## config.mk

```make
export PLATFORM = asap7
export DESIGN_NAME = wb_stage
export DESIGN_NICKNAME = d
export VERILOG_FILES = /design/src/rtl/pipe_pkg.sv /design/src/rtl/wb_mux.sv /design/src/rtl/wb_stage.sv
export SDC_FILE = /design/constraint.sdc
export NUM_CORES = 1
export LEC_CHECK = 0
export BUFFER_PORTS_ARGS = -buffer_cell BUFx2_ASAP7_75t_R
export CAP_MARGIN = 20
export CORE_UTILIZATION = 30
export CORNER = WC
export DETAILED_ROUTE_END_ITERATION = 10
export SLEW_MARGIN = 10
export SYNTH_ARGS = -nofsm -noshare
export SYNTH_HDL_FRONTEND = slang
export SYNTH_SLANG_ARGS = --single-unit
```

## constraint.sdc

```tcl
# times in ps, capacitances in fF
create_clock -name clk -period 580 [get_ports clk]
set_input_delay 116 -clock clk [delete_from_list [all_inputs] [get_ports clk]]
set_output_delay 116 -clock clk [all_outputs]
set_load 0.5 [all_outputs]
```

## src/rtl/pipe_pkg.sv

```systemverilog
// Shared pipeline definitions: write-back source encodings, FSM state type and
// the default register-file geometry.
package pipe_pkg;
  localparam int DATA_W = 32;
  localparam int REG_AW = 5;

  localparam logic [1:0] WB_ALU = 2'd0;
  localparam logic [1:0] WB_MEM = 2'd1;
  localparam logic [1:0] WB_PC4 = 2'd2;
  localparam logic [1:0] WB_IMM = 2'd3;

  typedef enum logic {
    IDLE   = 1'b0,
    SECOND = 1'b1
  } wb_state_e;
endpackage

```

## src/rtl/wb_mux.sv

```systemverilog
// Write-back source select: 4:1 for the low word, 2:1 for the high word.
// The high word only exists for ALU and memory sources; other selects give 0.
module wb_mux
  import pipe_pkg::*;
#(
  parameter int DATA_W = pipe_pkg::DATA_W
) (
  input  logic [1:0]        sel_i,
  input  logic [DATA_W-1:0] alu_lo_i,
  input  logic [DATA_W-1:0] alu_hi_i,
  input  logic [DATA_W-1:0] mem_lo_i,
  input  logic [DATA_W-1:0] mem_hi_i,
  input  logic [DATA_W-1:0] pcp4_i,
  input  logic [DATA_W-1:0] imm_i,
  output logic [DATA_W-1:0] lo_o,
  output logic [DATA_W-1:0] hi_o
);
  always_comb begin
    lo_o = '0;
    hi_o = '0;
    case (sel_i)
      WB_ALU: begin
        lo_o = alu_lo_i;
        hi_o = alu_hi_i;
      end
      WB_MEM: begin
        lo_o = mem_lo_i;
        hi_o = mem_hi_i;
      end
      WB_PC4:  lo_o = pcp4_i;
      default: lo_o = imm_i;
    endcase
  end
endmodule

```

## src/rtl/wb_stage.sv

```systemverilog
// Write-back stage: registered integer/FP register-file write ports, a two-cycle
// sequence for double-word FP results (stalling upstream), and a retirement counter.
module wb_stage
  import pipe_pkg::*;
#(
  parameter int DATA_W = pipe_pkg::DATA_W,
  parameter int REG_AW = pipe_pkg::REG_AW,
  parameter int CNT_W  = 32
) (
  input  logic              clk,
  input  logic              rst_n,
  input  logic              iWrite,
  input  logic              iFloat,
  input  logic [1:0]        iWBsrc,
  input  logic              iDW,
  input  logic [DATA_W-1:0] iALUout1,
  input  logic [DATA_W-1:0] iALUout2,
  input  logic [DATA_W-1:0] iMemOut1,
  input  logic [DATA_W-1:0] iMemOut2,
  input  logic [DATA_W-1:0] iPcp4,
  input  logic [DATA_W-1:0] iIm,
  input  logic [REG_AW-1:0] iDstReg,
  output logic              oIntWe,
  output logic [REG_AW-1:0] oIntAddr,
  output logic [DATA_W-1:0] oIntData,
  output logic              oFpWe,
  output logic [REG_AW-1:0] oFpAddr,
  output logic [DATA_W-1:0] oFpData,
  output logic              oStall,
  output logic [CNT_W-1:0]  oRetired,
  output logic              oDbgState
);
  wb_state_e         state_q, state_d;
  logic              int_we_q, int_we_d, fp_we_q, fp_we_d;
  logic [REG_AW-1:0] int_addr_q, int_addr_d, fp_addr_q, fp_addr_d;
  logic [DATA_W-1:0] int_data_q, int_data_d, fp_data_q, fp_data_d;
  logic [REG_AW-1:0] hold_addr_q, hold_addr_d;
  logic [DATA_W-1:0] hold_data_q, hold_data_d;
  logic [CNT_W-1:0]  retired_q, retired_d;
  logic [DATA_W-1:0] mux_lo, mux_hi;
  logic              dw_txn;

  wb_mux #(.DATA_W(DATA_W)) u_mux (
    .sel_i    (iWBsrc),
    .alu_lo_i (iALUout1),
    .alu_hi_i (iALUout2),
    .mem_lo_i (iMemOut1),
    .mem_hi_i (iMemOut2),
    .pcp4_i   (iPcp4),
    .imm_i    (iIm),
    .lo_o     (mux_lo),
    .hi_o     (mux_hi)
  );

  // DW only applies to FP destinations fed by a source that has a high word.
  assign dw_txn = (state_q == IDLE) && iWrite && iFloat && iDW && !iWBsrc[1];
  assign oStall = dw_txn;

  always_comb begin
    state_d     = state_q;
    int_we_d    = 1'b0;
    int_addr_d  = '0;
    int_data_d  = '0;
    fp_we_d     = 1'b0;
    fp_addr_d   = '0;
    fp_data_d   = '0;
    hold_addr_d = hold_addr_q;
    hold_data_d = hold_data_q;
    retired_d   = retired_q;
    case (state_q)
      IDLE: begin
        if (iWrite) begin
          retired_d = retired_q + {{(CNT_W-1){1'b0}}, 1'b1};
          if (!iFloat) begin
            int_we_d   = |iDstReg;
            int_addr_d = iDstReg;
            int_data_d = mux_lo;
          end else begin
            fp_we_d   = 1'b1;
            fp_data_d = mux_lo;
            if (dw_txn) begin
              fp_addr_d   = {iDstReg[REG_AW-1:1], 1'b0};
              hold_addr_d = {iDstReg[REG_AW-1:1], 1'b1};
              hold_data_d = mux_hi;
              state_d     = SECOND;
            end else begin
              fp_addr_d = iDstReg;
            end
          end
        end
      end
      // Upstream still shows the stalled instruction here; ignore it.
      SECOND: begin
        fp_we_d   = 1'b1;
        fp_addr_d = hold_addr_q;
        fp_data_d = hold_data_q;
        state_d   = IDLE;
      end
      default: state_d = IDLE;
    endcase
  end

  always_ff @(posedge clk or negedge rst_n) begin
    if (!rst_n) begin
      state_q     <= IDLE;
      int_we_q    <= 1'b0;
      int_addr_q  <= '0;
      int_data_q  <= '0;
      fp_we_q     <= 1'b0;
      fp_addr_q   <= '0;
      fp_data_q   <= '0;
      hold_addr_q <= '0;
      hold_data_q <= '0;
      retired_q   <= '0;
    end else begin
      state_q     <= state_d;
      int_we_q    <= int_we_d;
      int_addr_q  <= int_addr_d;
      int_data_q  <= int_data_d;
      fp_we_q     <= fp_we_d;
      fp_addr_q   <= fp_addr_d;
      fp_data_q   <= fp_data_d;
      hold_addr_q <= hold_addr_d;
      hold_data_q <= hold_data_d;
      retired_q   <= retired_d;
    end
  end

  assign oIntWe    = int_we_q;
  assign oIntAddr  = int_addr_q;
  assign oIntData  = int_data_q;
  assign oFpWe     = fp_we_q;
  assign oFpAddr   = fp_addr_q;
  assign oFpData   = fp_data_q;
  assign oRetired  = retired_q;
  assign oDbgState = state_q;
endmodule

```

# == Yosys cells after proc, flatten, opt, wreduce, memory -nomap -nowiden ==
# Index checks and enable logic that the tools add are counted.
# word_totals
romBits,0
input_bits,204
ram_bits,0
n_memories,0
wordCells,48
latchBits,0
register_bits,146
# op_classes
mul,0
n_div,0
muxes,25
n_eq_ne,2
n_shift,0
n_bitwise,1
magnitude_cmp,0
n_addsub,1
reduce_logical,9
# ops
op,n
$mux W32,5
$pmux W32 S2,2
$pmux W32 S3,1
$add A32 B1 Y32 const B,1
$mux W5,5
$pmux W5 S2,1
$mux W1,9
$reduce_or A5 Y1,1
$logic_and A1 B1 Y1,4
$pmux W1 S2,2
$reduce_and A4 Y1,1
$eq A2 B1 Y1 const B,1
$eq A2 B2 Y1 const B,1
$logic_not A2 Y1,1
$reduce_and A2 Y1,1
$logic_not A1 Y1,1
$not A1 Y1,1

# == Depth between registers and ports, before layout ==
# Gate-level depths: netlist of run 1.
# depth
depth_word,9
mapped_depth,11
depth_no_buf,6

# == By module ==
# Synthesis of run 1 repeated with hierarchy kept, for this count alone.
# hier_totals
hier_cells,901
hier_area_um2,119.906
# by_module_without_submodules
mod,n_inst,area_each_um2,cells_per_inst
wb_stage,1,88.151,549
wb_mux,1,31.755,352

# == Worst setup path after synthesis of run 1 ==
# Ideal clock, no wire load.
# synth_timing
path_kind,flip-flop to output port
from,"register state_q, in the netlist oDbgState"
to,output oStall
required_ps,464.0
slack_ps,98.1
path_buffers,5
path_stages_with_launch,10
arrival_time_ps,365.9
path_cell_list,DFFASRHQNx1 > BUFx6f > NAND2x2 > OR2x2 > BUFx3 > OR3x1 > BUFx6f > INVx3 > BUFx6f > BUFx12f
# synth_via
elab_chain_len,5
# synth_rtl
item,line_no,text
start: declaration,wb_stage.sv:33,"wb_state_e state_q, state_d;"
start signal: assignment,wb_stage.sv:116,state_q <= state_d;
$not A1 Y1 (no source line),--,
$logic_and A1 B1 Y1 (4 in series),wb_stage.sv:56,assign dw_txn = (state_q == IDLE) && iWrite && iFloat && iDW && !iWBsrc[1];
end: declaration,wb_stage.sv:29,"output logic oStall,"
# No other way between the ends.

# == Final worst setup path of run 1 ==
# Same ends and word-level chain as after synthesis.

==> metrics.txt, run 1 <==
# TYPE chip_impl_metric gauge
chip_impl_info{name="yosys_most_used_dff",value="DFFASRHQNx1"} 1
chip_impl_metric{name="cp_num_buf_inv",unit=""} 2
chip_impl_metric{name="p_switching",unit="uW"} 178
chip_impl_metric{name="synth_async_sr_flop_share",unit="%"} 100
chip_impl_metric{name="ys_seq_elements",unit=""} 146
chip_impl_metric{name="total_i_o_pin_count",unit=""} 314
chip_impl_metric{name="cts_inserted_buffers",unit=""} 17
chip_impl_metric{name="nNetsFinal",unit=""} 1493
chip_impl_metric{name="areaGrowthSynthToFinish",unit="%"} 31.2
chip_impl_metric{name="drc",unit=""} 0
chip_impl_info{name="synth_top_area_cell",value="DFFASRHQNx1"} 1
chip_impl_metric{name="share_seq_of_total_power",unit="%"} 36.9
chip_impl_metric{name="drt-vias-per-instance",unit=""} 6.27
chip_impl_metric{name="chipWidth",unit="um"} 21.6
chip_impl_metric{name="routabilityCongestion",unit=""} 0.564
chip_impl_metric{name="use_m2",unit="%"} 18.0
chip_impl_metric{name="first_global_vias",unit=""} 8756
chip_impl_info{name="cp_slowest_cell",value="DFFASRHQNx1"} 1
chip_impl_metric{name="cap_violations",unit=""} 0
chip_impl_metric{name="synth_cell_type_count",unit=""} 26
chip_impl_metric{name="final_worst_path_cycle_share",unit="%"} 94.4
chip_impl_metric{name="hold-worst-slack",unit="ps"} 11.6
chip_impl_metric{name="hold_viol_final",unit=""} 0
chip_impl_metric{name="worst_pin_slew",unit="ps"} 223
chip_impl_metric{name="global_route_m3_usage",unit="%"} 16.0
chip_impl_info{name="status",value="complete, no violations"} 1
chip_impl_metric{name="power_frac_comb",unit="%"} 24.2
chip_impl_info{name="timing.critical_path.cells",value="NAND2x2 > OR2x2 > OR3x1 > INVx4 > BUFx2"} 1
chip_impl_metric{name="setup_viol_count_final",unit=""} 0
chip_impl_metric{name="hold_buffers",unit=""} 0
chip_impl_info{name="path_delay_family",value="simple AND/OR/NAND/NOR gates"} 1
chip_impl_metric{name="crit_fanout",unit=""} 6
chip_impl_metric{name="fin_worst_skew",unit="ps"} 8.08
chip_impl_info{name="rsz0062_at_grt",value="false"} 1
chip_impl_metric{name="timing.max_slew.rel_slack",unit="%"} 30.2
chip_impl_info{name="worstHoldPathType",value="in2async"} 1
chip_impl_metric{name="maximum_root_to_sink_buffer_count",unit=""} 2
chip_impl_metric{name="postLayoutCellArea",unit="um^2"} 152
chip_impl_metric{name="slowest_delay",unit="ps"} 107
chip_impl_metric{name="post_place_cell_area",unit="um^2"} 146
chip_impl_info{name="clock-root-buffer",value="BUFx4"} 1
chip_impl_metric{name="sw_frac_of_total",unit="%"} 31.9
chip_impl_info{name="setup.worst_path.class",value="reg2out"} 1
chip_impl_info{name="post_synth_main_area_contributors",value="DFFASRHQNx1, INVx1, AO21x1"} 1
chip_impl_metric{name="drv_slew",unit=""} 0
chip_impl_info{name="critPathCaptureType",value="output pin"} 1
chip_impl_metric{name="period_needed",unit="ps"} 548
chip_impl_metric{name="clock_latency",unit="ps"} 125
chip_impl_metric{name="cts.sink_count",unit=""} 146
chip_impl_metric{name="grt_pass1_wl",unit="mm"} 4.82
chip_impl_metric{name="share_clk_of_total_power",unit="%"} 39.0
chip_impl_metric{name="timing.fmax",unit="GHz"} 1.83
chip_impl_metric{name="dp_worst_setup_slack",unit="ps"} 83.8
chip_impl_metric{name="syn-mean-instance-area",unit="um^2"} 0.137
chip_impl_metric{name="grt_overflow",unit=""} 0
chip_impl_metric{name="drt-total-wl",unit="mm"} 3.21
chip_impl_metric{name="fraction_of_final_layout_cells_sized_beyond_drive_strength_1",unit="%"} 40.6
chip_impl_metric{name="core",unit="um^2"} 381
chip_impl_metric{name="dieHeight",unit="um"} 21.6
chip_impl_metric{name="postRouteAntennaNets",unit=""} 0
chip_impl_metric{name="power_density_normalized_to_cell_area",unit="nW/um^2"} 3690
chip_impl_metric{name="n_antenna_cell",unit=""} 0
chip_impl_metric{name="leakagePower",unit="uW"} 1.55
chip_impl_metric{name="power_report.internal_total",unit="uW"} 380
chip_impl_metric{name="place.detailed.hpwl",unit="mm"} 2.43
chip_impl_metric{name="timing.final.ws_setup",unit="ps"} 32.5
chip_impl_metric{name="synthesized_netlist_cell_count",unit=""} 847
chip_impl_info{name="setup.worst_path.start",value="oDbgState"} 1
chip_impl_metric{name="grt_use_total",unit="%"} 8.35
chip_impl_metric{name="design.die.area",unit="um^2"} 468
chip_impl_metric{name="initial_core_util",unit="%"} 30.3
chip_impl_metric{name="grt_util_m4",unit="%"} 4.17
chip_impl_info{name="tritoncts",value="built"} 1
chip_impl_metric{name="vdd_ir_drop_max",unit="uV"} 1600
chip_impl_info{name="worst_r2r_startpoint",value="oDbgState"} 1
chip_impl_metric{name="yosys_warnings",unit=""} 1
chip_impl_metric{name="fp-row-count",unit=""} 72
chip_impl_metric{name="synthDominantCellAreaShare",unit="%"} 47.9
chip_impl_metric{name="yosysSeqAreaShare",unit="%"} 47.9
chip_impl_metric{name="grt_max_degree",unit=""} 77
chip_impl_metric{name="first_iter_violations",unit=""} 183
chip_impl_metric{name="clkSlewWorstSetupHoldPaths",unit="ps"} 25
chip_impl_info{name="worst_setup_path_start_kind",value="flop"} 1
chip_impl_info{name="synth.cells.most_frequent",value="INVx1, DFFASRHQNx1, AO21x1"} 1
chip_impl_metric{name="signal_arrival_time_at_the_worst_endpoint",unit="ps"} 432
chip_impl_info{name="grt.busiest_layer",value="M2"} 1
chip_impl_metric{name="io_buffer_count",unit=""} 313
chip_impl_info{name="yosys.cell_count.top_type",value="INVx1"} 1
chip_impl_metric{name="crit_required",unit="ps"} 464
chip_impl_metric{name="total_power",unit="uW"} 560
chip_impl_metric{name="netlist_area",unit="um^2"} 116
chip_impl_metric{name="route.detailed.wl_per_inst",unit="um"} 2.22
chip_impl_metric{name="drt_pre_antenna_iters",unit=""} 4
chip_impl_metric{name="routed-via-count",unit=""} 9060
chip_impl_metric{name="ctsHtreeMaxLevel",unit=""} 4
[what timing repair did]
action                                  4_1_cts  5_1_grt
endpoints found under the setup margin        1        2
setup buffers                                 0        2
gates resized for setup                       0        2
cloned                                        0        1
[metrics by stage]
stage	util [%]	std cells	TNS [ps]
2_1_floorplan	-	992	0
3_3_place_gp	38.4	1411	0
3_5_place_dp	38.4	1411	0
4_1_cts	39.7	1443	-1.94
5_1_grt	39.8	1446	0
6_report	39.8	1446	0
[registers in the layout, summed over array words and instances (netlist names)]
name         count
oFpWe            1
oFpAddr          5
oIntData        32
oRetired        32
hold_data_q     32
oDbgState        1
hold_addr_q      5
oIntWe           1
oIntAddr         5
oFpData         32
[power by group through the flow]
| stage | Clock, uW | Combinational, uW | Sequential [uW] |
|---|---|---|---|
| CTS | 221 | 137 | 206 |
| detailed placement | 0 | 137 | 210 |
| global placement | 0 | 136 | 210 |
| global route | 229 | 144 | 208 |
| finish | 218 | 135 | 206 |
| floorplan | 0 | 86.7 | 206 |
[logic make-up (layout without fill, tap and decap cells)]
kind of cell	after synthesis	in the layout	synth area share (%)
DFF	146	146	47.9
and+or+nand+nor	228	228	17.9
buffers and inverters	236	546	10.8
xor gates and xnor gates	30	30	4.16
other	1	146	0.0378
AOI/OAI and AO/OA	206	206	19.3
[cell type report]
| type | count | area, um^2 |
|---|---|---|
| Fill cell | 1961 | 229 |
| Sequential cell | 146 | 55.3 |
| Multi-Input combinational cell | 464 | 47.8 |
| Timing Repair Buffer | 330 | 24.8 |
| Inverter | 183 | 8.12 |
| Tie cell | 146 | 6.39 |
| Tap cell | 144 | 4.20 |
| Clock buffer | 22 | 4.13 |
| Clock inverter | 10 | 0.889 |
| Timing Repair inverter | 1 | 0.0583 |
[worst reg2reg max path: stages (launching register included)]
cell	delay (ps)
DFFASRHQNx1	113
NAND2x2	44
OR2x2	41
OR3x1	47
BUFx2	124
AO21x2	78
[path summary, 6_finish.rpt]
check	endpoint	slack [ps]	cells after the start
min in group clk	oIntAddr[3]	24	2
max	oStall	32	5
max in group asynchronous	oIntData[22]	378	2
min reg2reg	oFpData[29]	76	1
max reg2reg	hold_data_q[18]	99	5
min	oIntData[16]	12	1
[layer usage]
metal / routed length (um) / vias up / share of wire (%)
M3: 1460 / 561 / 45
M2: 1200 / 4866 / 37
M4: 366 / 185 / 11
M6: 0 / 0 / 0
M1: - / 3448 / -
M5: 186 / 0 / 5.8
M7: 0 / - / 0
[placed cells by master (no fill, tap or decap), drive strengths merged, types with 17 or more instances in the layout]
cell	n
NOR2	38
BUF	352
AND3	33
OA211	33
OAI21	34
INV	194
XNOR2	30
OR4	17
NAND2	33
DFFASRHQN	146
AO21	102
AND2	43
OAI22	32
OR2	37
TIEHI	146
Power figures use the tool's default switching activity.
==> inputs of run 2 (changes only) <==
Settings changed: CELL_PAD_IN_SITES_DETAIL_PLACEMENT from default to 0, CELL_PAD_IN_SITES_GLOBAL_PLACEMENT from default to 1, PLACE_DENSITY_LB_ADDON from default to 0.1.
==> metrics.txt, run 2 (synthesis gave the netlist of run 1 again) <==
# TYPE chip_impl_metric gauge
chip_impl_info{name="endpoint",value="oDbgState"} 1
chip_impl_info{name="critPathCaptureType",value="output pin"} 1
chip_impl_metric{name="hold_depth",unit=""} 2
chip_impl_metric{name="total_i_o_pin_count",unit=""} 314
chip_impl_metric{name="fin_worst_skew",unit="ps"} 8.29
chip_impl_metric{name="drv_slew",unit=""} 0
chip_impl_metric{name="clkSlewWorstSetupHoldPaths",unit="ps"} 23
chip_impl_metric{name="io_buffer_count",unit=""} 313
chip_impl_metric{name="initial_core_util",unit="%"} 30.3
chip_impl_metric{name="p_switching",unit="uW"} 171
chip_impl_metric{name="hold-worst-slack",unit="ps"} 24.9
chip_impl_info{name="cp_slowest_cell",value="DFFASRHQNx1"} 1
chip_impl_metric{name="cts.sink_count",unit=""} 146
chip_impl_metric{name="cts_inserted_buffers",unit=""} 17
chip_impl_info{name="worst_setup_path_start_kind",value="flop"} 1
chip_impl_metric{name="dieHeight",unit="um"} 21.6
chip_impl_metric{name="cap_violations",unit=""} 0
chip_impl_metric{name="postRouteAntennaNets",unit=""} 0
chip_impl_metric{name="timing.max_slew.rel_slack",unit="%"} 26.5
chip_impl_metric{name="core",unit="um^2"} 381
chip_impl_metric{name="share_clk_of_total_power",unit="%"} 40.4
chip_impl_metric{name="fraction_of_final_layout_cells_sized_beyond_drive_strength_1",unit="%"} 40.6
chip_impl_metric{name="fp-row-count",unit=""} 72
chip_impl_metric{name="r2r_cells",unit=""} 8
chip_impl_metric{name="sw_frac_of_total",unit="%"} 29.9
chip_impl_metric{name="post_place_cell_area",unit="um^2"} 147
chip_impl_metric{name="postLayoutCellArea",unit="um^2"} 152
chip_impl_metric{name="place.detailed.hpwl",unit="mm"} 2.50
chip_impl_info{name="setup.worst_path.start",value="oDbgState"} 1
chip_impl_metric{name="grt_overflow",unit=""} 0
chip_impl_metric{name="n_fill_cell",unit=""} 2131
chip_impl_info{name="worst_r2r_startpoint",value="oDbgState"} 1
chip_impl_metric{name="vdd_ir_drop_max",unit="uV"} 1990
chip_impl_info{name="timing.critical_path.cells",value="BUFx6f > INVx1 > BUFx2"} 1
chip_impl_metric{name="drt-vias-per-instance",unit=""} 6.22
chip_impl_metric{name="drt-total-wl",unit="mm"} 3.35
chip_impl_metric{name="routed-via-count",unit=""} 9001
chip_impl_metric{name="route.detailed.wl_per_inst",unit="um"} 2.32
chip_impl_metric{name="ctsHtreeMaxLevel",unit=""} 4
chip_impl_metric{name="period_needed",unit="ps"} 553
chip_impl_metric{name="slowest_delay",unit="ps"} 106
chip_impl_info{name="final_common_cell",value="BUFx2"} 1
chip_impl_metric{name="crit_fanout",unit=""} 34
chip_impl_info{name="commonest_non_fill_non_tap_cells_in_the_layout",value="BUFx2, INVx1, DFFASRHQNx1, TIEHIx1, AO21x1"} 1
chip_impl_metric{name="grt_pass1_wl",unit="mm"} 4.98
chip_impl_metric{name="maximum_root_to_sink_buffer_count",unit=""} 2
chip_impl_metric{name="drc",unit=""} 0
chip_impl_metric{name="crit_required",unit="ps"} 464
chip_impl_info{name="tritoncts",value="built"} 1
chip_impl_metric{name="routabilityCongestion",unit=""} 0.543
chip_impl_metric{name="setup_viol_count_final",unit=""} 0
chip_impl_metric{name="drt_pre_antenna_iters",unit=""} 4
chip_impl_metric{name="hold_viol_final",unit=""} 0
chip_impl_metric{name="leakagePower",unit="uW"} 1.56
chip_impl_info{name="status",value="complete, no violations"} 1
chip_impl_metric{name="ff2ff_setup_slack",unit="ps"} 77
chip_impl_metric{name="areaGrowthSynthToFinish",unit="%"} 31.6
chip_impl_metric{name="power_report.internal_total",unit="uW"} 399
chip_impl_metric{name="setup_total_negative_slack",unit="ps"} 0
chip_impl_metric{name="grt_max_degree",unit=""} 68
chip_impl_metric{name="grt_use_total",unit="%"} 8.77
chip_impl_metric{name="worst_pin_slew",unit="ps"} 235
chip_impl_metric{name="final_worst_path_cycle_share",unit="%"} 95.3
chip_impl_metric{name="power_frac_comb",unit="%"} 23.6
chip_impl_metric{name="clock_latency",unit="ps"} 127
chip_impl_metric{name="nNetsFinal",unit=""} 1493
chip_impl_metric{name="first_iter_violations",unit=""} 205
chip_impl_metric{name="first_global_vias",unit=""} 8804
chip_impl_info{name="setup.worst_path.class",value="reg2out"} 1
chip_impl_metric{name="design.die.area",unit="um^2"} 468
chip_impl_metric{name="share_seq_of_total_power",unit="%"} 36.0
chip_impl_metric{name="n_antenna_cell",unit=""} 0
chip_impl_metric{name="power_density_normalized_to_cell_area",unit="nW/um^2"} 3750
chip_impl_info{name="worstHoldPathType",value="in2reg"} 1
chip_impl_info{name="reg2reg_to",value="hold_data_q[29]"} 1
chip_impl_metric{name="signal_arrival_time_at_the_worst_endpoint",unit="ps"} 437
chip_impl_metric{name="chipWidth",unit="um"} 21.6
chip_impl_metric{name="timing.fmax",unit="GHz"} 1.81
chip_impl_info{name="rsz0062_at_grt",value="false"} 1
chip_impl_info{name="clock-root-buffer",value="BUFx4"} 1
## run 2: cell types whose count changed in the layout (fill, tap and decap cells not counted)
cell and change:
INVx5 -1, INVx4 -6, BUFx8 +8, BUFx6f +1, INVx2 -1, BUFx3 -1
BUFx10 -2, INVx3 +3, BUFx2 -1
## run 2: metrics by stage
step / utilization (%) / setup WS [ps] / power (uW) / std cells
detailed placement: 38.5 / 87.4 / 346 / 1412
CTS: 39.9 / 4.42 / 578 / 1444
finish: 39.9 / 27.3 / 571 / 1446
global placement: 38.5 / 88.5 / 346 / 1412
global route: 39.9 / 0.552 / 595 / 1446
floorplan: - / 98.1 / 293 / 992
## run 2: what timing repair did
item,4_1_cts,5_1_grt
gates resized for setup,2,0
hold endpoints to repair,0,3
setup endpoints to repair,1,1
setup buffers,0,1
hold buffers,0,1
pin swaps,0,0
## run 2: worst max-delay path: cells and delay by family, from the launching register on
kind,cells,cell delay (ps)
buf+inv,3,202
flops,1,106
## run 2: per-layer routing
metal,share of wire [%],routed length [um],track usage [%]
M7,0,0,0
M6,0,0,0
M5,7.6,253,4.05
M4,10,350,4.43
M3,45,1510,16.5
M2,37,1230,18.4
## run 2: power by group through the flow
stage | Clock [uW] | Combinational (uW) | Sequential, uW
floorplan | 0 | 86.7 | 206
global placement | 0 | 137 | 209
detailed placement | 0 | 137 | 209
CTS | 235 | 137 | 206
global route | 243 | 144 | 208
finish | 230 | 135 | 206
## run 2: layout make-up
class                           count  area (um^2)  area share (%)
Sequential cell                   146         55.3            36.4
Multi-Input combinational cell    464         47.8            31.4
Timing Repair Buffer              331         24.9            16.4
Inverter                          183         8.12            5.33
Tie cell                          146         6.39            4.19
Clock buffer                       26         4.97            3.27
Tap cell                          144         4.20            2.76
Clock inverter                      6        0.481           0.316
## run 2: how the worst min path moves through the flow
stage / start / end
finish: iDstReg[1] / oIntAddr[1]
global route: iDstReg[4] / oIntAddr[4]
CTS: rst_n / oIntData[9]
detailed placement: hold_data_q[28] / oFpData[28]
global placement: hold_data_q[20] / oFpData[20]
floorplan: hold_data_q[0] / oFpData[0]
==> inputs of run 3 (changes only) <==
==> constraint.sdc (replaced) <==
# times in ps, capacitances in fF
create_clock -name clk -period 580 [get_ports clk]
set_input_delay 0 -clock clk [delete_from_list [all_inputs] [get_ports clk]]
set_output_delay 0 -clock clk [all_outputs]
set_load 0.5 [all_outputs]
==> metrics.txt, run 3 (synthesis gave the netlist of run 1 again) <==
# TYPE chip_impl_metric gauge
chip_impl_metric{name="postRouteAntennaNets",unit=""} 0
chip_impl_metric{name="chipWidth",unit="um"} 21.6
chip_impl_metric{name="power_report.internal_total",unit="uW"} 427
chip_impl_metric{name="post_place_cell_area",unit="um^2"} 146
chip_impl_metric{name="leakagePower",unit="uW"} 1.99
chip_impl_metric{name="grt_max_degree",unit=""} 65
chip_impl_metric{name="use_m2",unit="%"} 19.3
chip_impl_metric{name="timing.fmax",unit="GHz"} 1.96
chip_impl_info{name="rsz0062_at_grt",value="false"} 1
chip_impl_metric{name="routabilityCongestion",unit=""} 0.545
chip_impl_metric{name="fp-row-count",unit=""} 72
chip_impl_metric{name="hold_viol_final",unit=""} 0
chip_impl_metric{name="maximum_root_to_sink_buffer_count",unit=""} 2
chip_impl_metric{name="areaGrowthSynthToFinish",unit="%"} 55.8
chip_impl_metric{name="initial_core_util",unit="%"} 30.3
chip_impl_metric{name="total_i_o_pin_count",unit=""} 314
chip_impl_metric{name="fin_worst_skew",unit="ps"} 8.37
chip_impl_metric{name="core",unit="um^2"} 381
chip_impl_metric{name="share_seq_of_total_power",unit="%"} 33.7
chip_impl_info{name="setup.worst_path.class",value="reg2out"} 1
chip_impl_metric{name="first_iter_violations",unit=""} 151
chip_impl_metric{name="drv_slew",unit=""} 0
chip_impl_info{name="critPathCaptureType",value="output pin"} 1
chip_impl_metric{name="global_route_m3_usage",unit="%"} 18.2
chip_impl_metric{name="crit_required",unit="ps"} 580
chip_impl_metric{name="share_clk_of_total_power",unit="%"} 37.7
chip_impl_metric{name="grt_use_total",unit="%"} 9.20
chip_impl_metric{name="timing.max_slew.rel_slack",unit="%"} 25.7
chip_impl_metric{name="dieHeight",unit="um"} 21.6
chip_impl_metric{name="cap_violations",unit=""} 0
chip_impl_metric{name="grt_util_m4",unit="%"} 4.24
chip_impl_metric{name="n_antenna_cell",unit=""} 0
chip_impl_metric{name="routed-via-count",unit=""} 10818
chip_impl_metric{name="final_worst_path_cycle_share",unit="%"} 88.1
chip_impl_metric{name="vdd_ir_drop_max",unit="uV"} 1620
chip_impl_metric{name="post_cts_setup_repair_bufs",unit=""} 0
chip_impl_metric{name="slowest_delay",unit="ps"} 101
chip_impl_metric{name="fraction_of_final_layout_cells_sized_beyond_drive_strength_1",unit="%"} 54.2
chip_impl_info{name="grt.busiest_layer",value="M2"} 1
chip_impl_metric{name="crit_fanout",unit=""} 39
chip_impl_metric{name="m3RoutedLength",unit="mm"} 1.67
chip_impl_metric{name="cts_inserted_buffers",unit=""} 17
chip_impl_metric{name="design.die.area",unit="um^2"} 468
chip_impl_metric{name="drt-vias-per-instance",unit=""} 5.90
chip_impl_metric{name="setup_viol_count_final",unit=""} 0
chip_impl_metric{name="p_switching",unit="uW"} 182
chip_impl_metric{name="grt_overflow",unit=""} 0
chip_impl_metric{name="route.detailed.wl_per_inst",unit="um"} 1.92
chip_impl_metric{name="io_buffer_count",unit=""} 313
chip_impl_metric{name="clock_latency",unit="ps"} 128
chip_impl_metric{name="first_global_vias",unit=""} 10192
chip_impl_metric{name="drt-total-wl",unit="mm"} 3.51
chip_impl_info{name="timing.critical_path.cells",value="NAND2x2 > OR2x2 > OR3x1 > INVx3 > BUFx2"} 1
chip_impl_metric{name="ff2ff_setup_slack",unit="ps"} 107
chip_impl_info{name="final_common_cell",value="BUFx2"} 1
chip_impl_metric{name="power_density_normalized_to_cell_area",unit="nW/um^2"} 3390
chip_impl_metric{name="worst_pin_slew",unit="ps"} 238
chip_impl_metric{name="grt_pass1_wl",unit="mm"} 5.33
chip_impl_metric{name="route.m4.wl",unit="um"} 357
chip_impl_metric{name="clkSlewWorstSetupHoldPaths",unit="ps"} 24
chip_impl_info{name="worstHoldPathType",value="in2reg"} 1
chip_impl_metric{name="setup_total_negative_slack",unit="ps"} 0
chip_impl_metric{name="place.detailed.hpwl",unit="mm"} 2.46
chip_impl_metric{name="drt_pre_antenna_iters",unit=""} 4
chip_impl_metric{name="power_frac_comb",unit="%"} 28.6
chip_impl_metric{name="sw_frac_of_total",unit="%"} 29.8
chip_impl_metric{name="ctsHtreeMaxLevel",unit=""} 4
chip_impl_metric{name="n_fill_cell",unit=""} 2310
chip_impl_metric{name="nNetsFinal",unit=""} 1881
chip_impl_info{name="commonest_non_fill_non_tap_cells_in_the_layout",value="BUFx2, INVx1, DFFASRHQNx1, TIEHIx1, AO21x1"} 1
chip_impl_metric{name="drt-m2-wl",unit="mm"} 1.28
chip_impl_info{name="cp_slowest_cell",value="DFFASRHQNx1"} 1
chip_impl_metric{name="cts.sink_count",unit=""} 146
chip_impl_metric{name="signal_arrival_time_at_the_worst_endpoint",unit="ps"} 511
chip_impl_metric{name="period_needed",unit="ps"} 511
chip_impl_info{name="clock-root-buffer",value="BUFx4"} 1
chip_impl_info{name="status",value="complete, no violations"} 1
chip_impl_info{name="tritoncts",value="built"} 1
chip_impl_metric{name="drc",unit=""} 0
chip_impl_info{name="worst_setup_path_start_kind",value="flop"} 1
chip_impl_metric{name="postLayoutCellArea",unit="um^2"} 180
[run 3: changes by cell type in the layout (fill, tap and decap cells not counted), sizes merged]
cell	previous run	this run
BUF	357	744
[run 3: area by class of cell]
cell class	instances	area (um^2)	share of cell area [%]
Tie cell	146	6.39	3.54
Sequential cell	146	55.3	30.7
Inverter	183	8.11	4.50
Tap cell	144	4.20	2.33
Multi-Input combinational cell	464	47.8	26.5
Clock buffer	25	4.88	2.71
Timing Repair Buffer	719	53.0	29.4
Clock inverter	6	0.467	0.259
[run 3: what timing repair did]
action / CTS / global route
setup endpoints to repair: 0 / 0
endpoints found under the hold margin: 232 / 32
hold buffers: 292 / 102
[run 3: final timing paths]
path	startpoint	endpoint	cells after the start
setup / recovery	oDbgState	oStall	5
hold / removal	iPcp4[22]	oIntData[22]	7
setup reg to reg	oDbgState	hold_data_q[9]	7
hold reg to reg	hold_addr_q[0]	oFpAddr[0]	2
max in group asynchronous	rst_n	oIntAddr[4]	6
min in group asynchronous	rst_n	oFpData[9]	6
[run 3: worst max-delay path, delay by kind of cell (launching register included)]
family | cells | cell delay (ps)
AND/OR/NAND/NOR | 3 | 142
buffers and inverters | 2 | 134
flip-flops | 1 | 101
[run 3: metrics by stage]
| stage | hold WS, ps | setup slack [ps] | power [uW] | cells | util [%] |
|---|---|---|---|---|---|
| floorplan | -28.2 | 118 | 293 | 992 | - |
| global placement | 24.1 | 116 | 345 | 1408 | 38.3 |
| detailed placement | 24.0 | 113 | 346 | 1408 | 38.3 |
| CTS | -52.9 | 58.5 | 608 | 1731 | 45.3 |
| global route | 0.441 | 35.3 | 636 | 1833 | 47.3 |
| finish | 5.23 | 69.2 | 611 | 1833 | 47.3 |
[run 3: metal layers]
layer / vias up / part of all wire (%)
M7: - / 0
M6: 0 / 0
M5: 0 / 6.0
M4: 193 / 10
M3: 586 / 47
M2: 5816 / 36
M1: 4223 / -
[run 3: power by group through the flow]
stage               sequential (uW)  clock, uW  combinational [uW]
floorplan                       206          0                86.7
global placement                209          0                 136
detailed placement              209          0                 136
CTS                             206        234                 167
global route                    207        243                 186
finish                          206        230                 174
